## config.mk

```make
export PLATFORM = ihp-sg13g2
export DESIGN_NAME = muldiv_unit_flat
export DESIGN_NICKNAME = d
export VERILOG_FILES = /design/src/rtl/muldiv_pkg.sv /design/src/rtl/muldiv_if.sv /design/src/rtl/muldiv_unit_div_core.sv /design/src/rtl/muldiv_unit.sv /design/src/flat_wrapper.sv
export SDC_FILE = /design/constraint.sdc
export NUM_CORES = 2
export LEC_CHECK = 0
export CAP_MARGIN = 20
export CORE_UTILIZATION = 60
export CTS_CLUSTER_DIAMETER = 40
export DETAILED_ROUTE_END_ITERATION = 7
export DONT_BUFFER_PORTS = 1
export PLACE_DENSITY = 0.79
export SETUP_SLACK_MARGIN = 0.4
export SKIP_CTS_REPAIR_TIMING = 1
export SKIP_LAST_GASP = 1
export SLEW_MARGIN = 15
export SYNTH_ARGS = -nofsm -noshare
export SYNTH_HDL_FRONTEND = slang
export SYNTH_SLANG_ARGS = --single-unit
```

## constraint.sdc

```tcl
create_clock -name clk -period 16.4 [get_ports clk]
set_clock_uncertainty 0.1 [all_clocks]
set_input_delay 0 -clock clk [delete_from_list [all_inputs] [get_ports clk]]
set_output_delay 0 -clock clk [all_outputs]
set_load 0.05 [all_outputs]
```

## src/rtl/muldiv_pkg.sv

```systemverilog
// Shared types and constants for the multiply/divide unit.
package muldiv_pkg;

    typedef enum logic [1:0] {
        S_IDLE,
        S_MUL,
        S_DIV,
        S_FIX
    } state_e;

    typedef enum logic {
        HI_FROM_REM,
        HI_FROM_DIVIDEND
    } hi_src_e;

    localparam int unsigned DIV_ITERS_DEFAULT = 32;

    // Divide by zero: LO saturates, HI returns the dividend unchanged.
    localparam logic [31:0] DZ_LO     = 32'hFFFF_FFFF;
    localparam hi_src_e     DZ_HI_SRC = HI_FROM_DIVIDEND;

    function automatic logic [31:0] mag32(input logic [31:0] v, input logic is_signed);
        return (is_signed && v[31]) ? (~v + 32'd1) : v;
    endfunction

endpackage

```

## src/rtl/muldiv_if.sv

```systemverilog
// Request/result bundle between instruction decode/issue and the multiply/divide unit.
interface muldiv_if;

    logic        req_valid;
    logic        is_mult;
    logic        is_multu;
    logic        is_div;
    logic        is_divu;
    logic        is_mul_gpr;
    logic        hi_wen;
    logic        lo_wen;
    logic [31:0] src_a;
    logic [31:0] src_b;
    logic        cancel;
    logic        busy;
    logic        done;
    logic [31:0] hi;
    logic [31:0] lo;
    logic [31:0] product;

    modport master (
        output req_valid, is_mult, is_multu, is_div, is_divu, is_mul_gpr,
               hi_wen, lo_wen, src_a, src_b, cancel,
        input  busy, done, hi, lo, product
    );

    modport slave (
        input  req_valid, is_mult, is_multu, is_div, is_divu, is_mul_gpr,
               hi_wen, lo_wen, src_a, src_b, cancel,
        output busy, done, hi, lo, product
    );

endinterface

```

## src/rtl/muldiv_unit_div_core.sv

```systemverilog
// Unsigned restoring radix-2 divider: one quotient bit per cycle on magnitudes.
module div_core
    import muldiv_pkg::*;
#(
    parameter int unsigned DIV_ITERS = DIV_ITERS_DEFAULT
) (
    input  logic        clk,
    input  logic        resetn,
    input  logic        start,
    input  logic        clear,
    input  logic [31:0] dividend,
    input  logic [31:0] divisor,
    output logic        done,
    output logic [31:0] quot,
    output logic [31:0] rem
);

    localparam int unsigned      CNT_W = (DIV_ITERS > 1) ? $clog2(DIV_ITERS) : 1;
    localparam logic [CNT_W-1:0] LAST  = CNT_W'(DIV_ITERS - 1);

    logic [63:0]      rq;
    logic [63:0]      rq_next;
    logic [31:0]      dvsr;
    logic [33:0]      diff;
    logic [CNT_W-1:0] count;
    logic             running;

    // Shifted remainder is 33 bits wide; a non-negative difference always fits in 32.
    always_comb begin
        diff = {1'b0, rq[63:31]} - {2'b00, dvsr};
        if (diff[33:32] == 2'b00) begin
            rq_next = {diff[31:0], rq[30:0], 1'b1};
        end else begin
            rq_next = {rq[62:0], 1'b0};
        end
    end

    always_ff @(posedge clk or negedge resetn) begin
        if (!resetn) begin
            rq      <= '0;
            dvsr    <= '0;
            count   <= '0;
            running <= 1'b0;
        end else if (clear) begin
            count   <= '0;
            running <= 1'b0;
        end else if (start) begin
            rq      <= {32'd0, dividend};
            dvsr    <= divisor;
            count   <= '0;
            running <= 1'b1;
        end else if (running) begin
            rq <= rq_next;
            if (count == LAST) begin
                count   <= '0;
                running <= 1'b0;
            end else begin
                count <= count + 1'b1;
            end
        end
    end

    // High during the final step, so the caller can leave DIV on the same edge.
    assign done = running && (count == LAST);
    assign quot = rq[31:0];
    assign rem  = rq[63:32];

endmodule

```

## src/rtl/muldiv_unit.sv

```systemverilog
// Execute-stage multiply/divide unit owning HI/LO; 2-cycle multiply, iterative divide.
module muldiv_unit
    import muldiv_pkg::*;
#(
    parameter int unsigned DIV_ITERS = DIV_ITERS_DEFAULT
) (
    input  logic     clk,
    input  logic     resetn,
    muldiv_if.slave  bus
);

    state_e      state;
    logic        busy_q;
    logic        done_q;
    logic [31:0] hi_q;
    logic [31:0] lo_q;
    logic [31:0] prod_q;

    logic [32:0] mul_a;
    logic [32:0] mul_b;
    logic        mul_gpr;
    logic [63:0] mul_full;

    logic        a_neg;
    logic        q_neg;
    logic        dz;
    logic [31:0] dz_dividend;

    logic        accept;
    logic        is_div_op;
    logic        div_signed;
    logic        start_div;
    logic        core_done;
    logic [31:0] core_quot;
    logic [31:0] core_rem;

    hi_src_e     hi_src;
    logic [31:0] fix_lo;
    logic [31:0] fix_hi;

    assign accept     = bus.req_valid & ~busy_q & ~bus.cancel;
    assign is_div_op  = bus.is_div | bus.is_divu;
    assign div_signed = bus.is_div;
    assign start_div  = accept & is_div_op & (bus.src_b != '0);

    // 33x33 signed product, taken modulo 2^64 on sign-extended operands.
    assign mul_full = {{31{mul_a[32]}}, mul_a} * {{31{mul_b[32]}}, mul_b};

    always_comb begin
        hi_src = dz ? DZ_HI_SRC : HI_FROM_REM;
        fix_lo = dz ? DZ_LO : (q_neg ? -core_quot : core_quot);
        if (hi_src == HI_FROM_DIVIDEND) begin
            fix_hi = dz_dividend;
        end else begin
            fix_hi = a_neg ? -core_rem : core_rem;
        end
    end

    div_core #(
        .DIV_ITERS(DIV_ITERS)
    ) u_div_core (
        .clk      (clk),
        .resetn   (resetn),
        .start    (start_div),
        .clear    (bus.cancel & (state != S_IDLE)),
        .dividend (mag32(bus.src_a, div_signed)),
        .divisor  (mag32(bus.src_b, div_signed)),
        .done     (core_done),
        .quot     (core_quot),
        .rem      (core_rem)
    );

    always_ff @(posedge clk or negedge resetn) begin
        if (!resetn) begin
            state       <= S_IDLE;
            busy_q      <= 1'b0;
            done_q      <= 1'b0;
            hi_q        <= '0;
            lo_q        <= '0;
            prod_q      <= '0;
            mul_a       <= '0;
            mul_b       <= '0;
            mul_gpr     <= 1'b0;
            a_neg       <= 1'b0;
            q_neg       <= 1'b0;
            dz          <= 1'b0;
            dz_dividend <= '0;
        end else begin
            done_q <= 1'b0;
            case (state)
                S_IDLE: begin
                    if (accept) begin
                        if (is_div_op) begin
                            a_neg       <= div_signed & bus.src_a[31];
                            q_neg       <= div_signed & (bus.src_a[31] ^ bus.src_b[31]);
                            dz          <= (bus.src_b == '0);
                            dz_dividend <= bus.src_a;
                            busy_q      <= 1'b1;
                            state       <= (bus.src_b == '0) ? S_FIX : S_DIV;
                        end else if (bus.is_mult | bus.is_multu) begin
                            mul_a   <= {bus.is_mult & bus.src_a[31], bus.src_a};
                            mul_b   <= {bus.is_mult & bus.src_b[31], bus.src_b};
                            mul_gpr <= bus.is_mul_gpr;
                            busy_q  <= 1'b1;
                            state   <= S_MUL;
                        end else begin
                            if (bus.hi_wen) hi_q <= bus.src_a;
                            if (bus.lo_wen) lo_q <= bus.src_a;
                        end
                    end
                end
                S_MUL: begin
                    busy_q <= 1'b0;
                    state  <= S_IDLE;
                    if (!bus.cancel) begin
                        prod_q <= mul_full[31:0];
                        if (!mul_gpr) begin
                            hi_q <= mul_full[63:32];
                            lo_q <= mul_full[31:0];
                        end
                        done_q <= 1'b1;
                    end
                end
                S_DIV: begin
                    if (bus.cancel) begin
                        busy_q <= 1'b0;
                        state  <= S_IDLE;
                    end else if (core_done) begin
                        state <= S_FIX;
                    end
                end
                S_FIX: begin
                    busy_q <= 1'b0;
                    state  <= S_IDLE;
                    if (!bus.cancel) begin
                        hi_q   <= fix_hi;
                        lo_q   <= fix_lo;
                        done_q <= 1'b1;
                    end
                end
                default: begin
                    busy_q <= 1'b0;
                    state  <= S_IDLE;
                end
            endcase
        end
    end

    assign bus.busy    = busy_q;
    assign bus.done    = done_q;
    assign bus.hi      = hi_q;
    assign bus.lo      = lo_q;
    assign bus.product = prod_q;

endmodule

```

## src/flat_wrapper.sv

```systemverilog
// flat-port wrapper written by rule: the top's interface ports become plain ports
module muldiv_unit_flat import muldiv_pkg::*;
#(
    parameter int unsigned DIV_ITERS = DIV_ITERS_DEFAULT
)
  (clk, resetn, bus_req_valid, bus_is_mult, bus_is_multu, bus_is_div, bus_is_divu, bus_is_mul_gpr, bus_hi_wen, bus_lo_wen, bus_src_a, bus_src_b, bus_cancel, bus_busy, bus_done, bus_hi, bus_lo, bus_product);
  muldiv_if bus_i ();
  input  logic clk;
  input  logic resetn;
  input wire logic [$bits(bus_i.req_valid)-1:0] bus_req_valid;
  input wire logic [$bits(bus_i.is_mult)-1:0] bus_is_mult;
  input wire logic [$bits(bus_i.is_multu)-1:0] bus_is_multu;
  input wire logic [$bits(bus_i.is_div)-1:0] bus_is_div;
  input wire logic [$bits(bus_i.is_divu)-1:0] bus_is_divu;
  input wire logic [$bits(bus_i.is_mul_gpr)-1:0] bus_is_mul_gpr;
  input wire logic [$bits(bus_i.hi_wen)-1:0] bus_hi_wen;
  input wire logic [$bits(bus_i.lo_wen)-1:0] bus_lo_wen;
  input wire logic [$bits(bus_i.src_a)-1:0] bus_src_a;
  input wire logic [$bits(bus_i.src_b)-1:0] bus_src_b;
  input wire logic [$bits(bus_i.cancel)-1:0] bus_cancel;
  output wire logic [$bits(bus_i.busy)-1:0] bus_busy;
  output wire logic [$bits(bus_i.done)-1:0] bus_done;
  output wire logic [$bits(bus_i.hi)-1:0] bus_hi;
  output wire logic [$bits(bus_i.lo)-1:0] bus_lo;
  output wire logic [$bits(bus_i.product)-1:0] bus_product;
  assign bus_i.req_valid = bus_req_valid;
  assign bus_i.is_mult = bus_is_mult;
  assign bus_i.is_multu = bus_is_multu;
  assign bus_i.is_div = bus_is_div;
  assign bus_i.is_divu = bus_is_divu;
  assign bus_i.is_mul_gpr = bus_is_mul_gpr;
  assign bus_i.hi_wen = bus_hi_wen;
  assign bus_i.lo_wen = bus_lo_wen;
  assign bus_i.src_a = bus_src_a;
  assign bus_i.src_b = bus_src_b;
  assign bus_i.cancel = bus_cancel;
  assign bus_busy = bus_i.busy;
  assign bus_done = bus_i.done;
  assign bus_hi = bus_i.hi;
  assign bus_lo = bus_i.lo;
  assign bus_product = bus_i.product;
  muldiv_unit #(.DIV_ITERS(DIV_ITERS)) u_core (.clk(clk), .resetn(resetn), .bus(bus_i));
endmodule
```

Yosys cells after proc, flatten, opt, wreduce, memory -nomap -nowiden --
Cells that the tools add are included.
Operators by class: $add $sub $neg 6, $mul 1, equality and inequality tests 15, mux-type cells 48, bitwise gates (word level) 18, reduce and logical (&&, ||, !) cells 21
Operators with widths (count):
- 32-bit 2-to-1 mux | 20
- 64-bit 2-to-1 mux | 3
- 32-bit one-hot mux with 3 select lines | 2
- 32-bit by 1-bit adder with 32-bit output, second input constant | 2
- 33-bit by 33-bit multiplier with 64-bit output | 1
- 32-bit negator | 2
- 32-bit inverter | 2
- 33-bit by 32-bit subtractor with 34-bit output | 1
- 32-bit zero test | 1
- 32-bit nonzero test | 1
- 5-bit 2-to-1 mux | 4
- 2-bit != test, second input constant | 8
- 8-bit AND reduction | 2
- 1-bit 2-to-1 mux | 12
- 2-bit 2-to-1 mux | 5
- 1-bit AND | 9
- 3-bit AND reduction | 3
- 2-bit one-hot mux with 3 select lines | 1
- 2-bit AND reduction | 3
- 3-bit nonzero test | 2
- 5-bit by 1-bit adder with 5-bit output, second input constant | 1
- 5-bit equality test, second input constant | 1
- 2-bit equality test, second input constant | 2
- 2-bit zero test | 2
- other kinds (12) | 19
Word-level totals: bits in registers 304, input port bits 75, logic and storage cells 126

Longest topological paths before layout --
word-level depth 7, gate-level depth with buffers 52, gate-level depth less buffers 35

Cells and area by module --
From an unflattened synthesis, not the netlist that was laid out.
Second synthesis, totals: cells, all modules 11915, area, all modules 136931.7 um^2
Modules (own cells, without submodules):
- muldiv_unit | times used 1, cells an instance 11075, area an instance 124601.4 um^2
- div_core | times used 1, cells an instance 840, area an instance 12330.3 um^2

Worst setup path after synthesis --
No wires, ideal clock.
path type register to register, start reg u_core.mul_a[6], end reg u_core.hi_q[26], in the netlist u_core.bus.hi[26], library setup time 0.123 ns, arrival 5.157 ns, data required time 16.177 ns, path slack 11.020 ns, cell stages (with the launch flop) 48, buffers on the path 12, path through dfrbpq_1 -> buf_16 -> buf_16 -> buf_16 -> nand2_1 -> xor2_1 -> xor2_1 -> xnor2_1 -> mux2_1 -> nor4_1 -> buf_1 -> or4_1 -> and4_1 -> buf_1 -> and4_1 -> nor2_1 -> buf_1 -> xor2_1 -> [12 not listed] -> o21ai_1 -> buf_2 -> or2_2 -> o21ai_1 -> buf_4 -> a21oi_1 -> o21ai_1 -> a21oi_2 -> nor3_1 -> o21ai_1 -> a21oi_2 -> a21o_1 -> o21ai_1 -> a221oi_1 -> buf_2 -> xor2_1 -> o21ai_1 -> mux2_1
On the way: longest elaborated chain between the ends 4
RTL lines:
- from (decl) | line muldiv_unit.sv:19 | logic [32:0] mul_a;
- from (signal assigned) | line muldiv_unit.sv:101 | mul_a <= {bus.is_mult & bus.src_a[31], bus.src_a};
- 33-bit by 33-bit multiplier with 64-bit output | line muldiv_unit.sv:47 | assign mul_full = {{31{mul_a[32]}}, mul_a} * {{31{mul_b[32]}}, mul_b};
- 32-bit 2-to-1 mux | line muldiv_unit.sv:117 | if (!mul_gpr) begin
- 32-bit 2-to-1 mux | line muldiv_unit.sv:115 | if (!bus.cancel) begin
- 32-bit one-hot mux with 3 select lines | line muldiv_unit.sv:90 | case (state)
- to (signal assigned) | line muldiv_unit.sv:107 | if (bus.hi_wen) hi_q <= bus.src_a;
- to (signal assigned) | line muldiv_unit.sv:118 | hi_q <= mul_full[63:32];
- to (signal assigned) | line muldiv_unit.sv:136 | hi_q <= fix_hi;
- to (decl) | line muldiv_unit.sv:15 | logic [31:0] hi_q;
No other way between the ends. The select of a mux whose other input is x is not followed. A chain may end at the register's enable or synchronous reset.

Worst setup path after layout --
start reg u_core.mul_a[5], end reg u_core.hi_q[26], in the netlist u_core.bus.hi[26]
Same word-level chain as after synthesis.

==> flow_summary.toml <==
[hold_path]
min_path_type = "in -> async"

[global_route]
grt_pass1_vias = 68900
grt_max_degree = 305
grt_remaining_overflow = 0
antenna_found_initial = 8
gr-usage-all-layers_pct = 15.0
grt_pass1_wl_mm = 475

[status]
violations = "hold timing, fanout limit"
status = "finished, violations left"

[floorplanning]
start_util_pct = 60.3
die-width_microns = 510
die_h_microns = 510
dieArea_sq_um = 260000
tap_cells = 0
core_sq_um = 224000
rows = 125
io_pins = 173

[cts]
cts_made_buffers = 65
tritoncts = "done"
cts_sinks = 304
clock_latency_ps = 290
cts-root-buf = "buf_16"
clockBufferDepth = 3
htree_num_levels = 3
clk_pin_slew_ps = 30

[layout]
layout_common_cells = "nand2_1, xnor2_1, o21ai_1"
final_common_cell = "nand2_1"
drive_gt1_share_pct = 1.17
area_growth_pct = -4.50
nets = 11300

[setup_path]
r2r_end = "u_core.bus.hi[26]"
critPathRequiredTime_ps = 16470
critPathKind = "reg -> reg"
worst-path-max-fanout = 8
crit_arrival_ps = 7860
crit_path_max_incr_delay_ps = 370
r2r_slack_ps = 8610
slowest_stage = "xnor2_1"
startpoint_type = "flop"
crit_start = "u_core.mul_a[5]"
r2r-start = "u_core.mul_a[5]"
r2r_cells = 41
end_kind = "flop"
cpMostUsedCell = "o21ai_1"

[timing]
fin_crit_ps = 7790
rsz0062_at_grt = "false"
hold_violations = 160
finalSetupViolCount = 0
tightest_slew_ps = 844
slew_headroom_pct = 66.3
hold_slack_ps = -225
drv_fanout = 1
setup_tns_ps = 0
final_max_slew_viol_count = 0
post-route-period-util_pct = 47.5
fmax_ghz = 0.128

[place]
portBuffers = 0
gp_congestion = 0.539
hpwl_mm = 267

[logic_synthesis]
synthCells = 11900
synth.avg_cell_area_sq_um = 11.4
ys_ff_latch = 304
syn_nets = 11900
ys_seq_area_share_pct = 11.0
synth.distinct_cells = 40
synth_warnings = 1
syn_area_sq_um = 135000

[routing]
avgRoutedWirePerCell_microns = 28.6
firstDrtPassIters = 5
drc = 0
vias = 77900
wl_metal3_mm = 131
drt-metal2-wl_mm = 150
wl_mm = 323
ant_nets = 0
drtIter0Drc = 6721
vias_per_cell = 6.90
wl_metal4_mm = 41.2

[flow_run]
cap_violations = 0
## cell usage after synthesis, drive strengths merged
cell type,number,area [sq um]
nor3,157,1460
xor2,646,9380
a22oi,288,3120
a221oi,107,1550
nand3b,41,521
and4,28,406
dfrbpq,304,14900
inv,257,1400
or3,73,929
nand3,193,1750
and3,68,864
nand2,2034,14800
mux2,157,2850
or4,17,247
a21oi,632,5790
and2,325,2950
nand4,245,2670
nand2b,259,2360
dlygate4sd2,1,14.5
buf,1506,16700
or2,254,2310
o21ai,1272,11500
nor2b,147,1330
xnor2,1803,26200
a21o,255,3240
nor2,751,5460
nor4,36,479
## kinds of logic (layout without fill, tap and decap cells)
family / Yosys count / in the layout / synth area share, %
other cells: 0 / 6 / 0
simple gates: 4628 / 4628 / 28.5
xor+xnor: 2449 / 2449 / 26.3
compound gates: 2554 / 2554 / 18.7
mux: 157 / 157 / 2.11
flops: 304 / 304 / 11.0
buf+inv: 1764 / 1201 / 13.4
## metrics by stage
| step | instances | hold WS (ps) | setup WS [ps] | area, sq um | utilization (%) |
|---|---|---|---|---|---|
| detailed placement | 11100 | 1.80 | 8940 | 124000 | 55.3 |
| global placement | 11100 | -0.293 | 9170 | 124000 | 55.3 |
| CTS | 11200 | -341 | 8950 | 128000 | 57.0 |
| finish | 11300 | -225 | 8610 | 129000 | 57.6 |
| global route | 11300 | 3.52 | 8030 | 129000 | 57.6 |
| floorplan | 11900 | -4.43 | 11020 | 135000 | - |
## sequential cells by signal, indices dropped and copies added (netlist names), 2 cells and up
| signal | flops |
|---|---|
| u_core.state | 2 |
| u_core.u_div_core.rq | 64 |
| u_core.u_div_core.dvsr | 32 |
| u_core.bus.lo | 32 |
| u_core.bus.hi | 32 |
| u_core.bus.product | 32 |
| u_core.dz_dividend | 32 |
| u_core.u_div_core.count | 5 |
| u_core.mul_b | 33 |
| u_core.mul_a | 33 |
## worst max path at each step
stage	end	slack, ps
floorplan	u_core.bus.hi[26]	11020
global placement	u_core.bus.hi[31]	9170
detailed placement	u_core.bus.hi[30]	8940
CTS	u_core.bus.hi[30]	8950
global route	u_core.bus.hi[27]	8030
finish	u_core.bus.hi[26]	8610
## critical path, delay by kind of cell (launching register included)
| family | cells | cell delay [ps] |
|---|---|---|
| compound gates | 17 | 2840 |
| flops | 1 | 220 |
| simple gates | 5 | 800 |
| xor+xnor | 10 | 2150 |
| buf+inv | 7 | 1260 |
| mux | 2 | 300 |
## final cells by class
type,instances,area (sq um)
multi-input combinational,9788,102000
antenna,6,32.7
clock inverter,20,127
inverter,257,1400
clock buffer,84,3590
fill,12700,95000
sequential,304,14900
timing repair buffer,840,6870
## layer usage
| layer | vias to the layer above | track usage [%] | part of all wire [%] |
|---|---|---|---|
| Metal2 | 35400 | 36.8 | 46 |
| Metal1 | 37600 | - | - |
| Metal4 | 147 | 2.83 | 13 |
| Metal5 | - | 0 | 0.26 |
| Metal3 | 4804 | 22.1 | 41 |
Power is not shown: default switching activity piles up to over one toggle a cycle in this logic, so the estimate is an artifact.
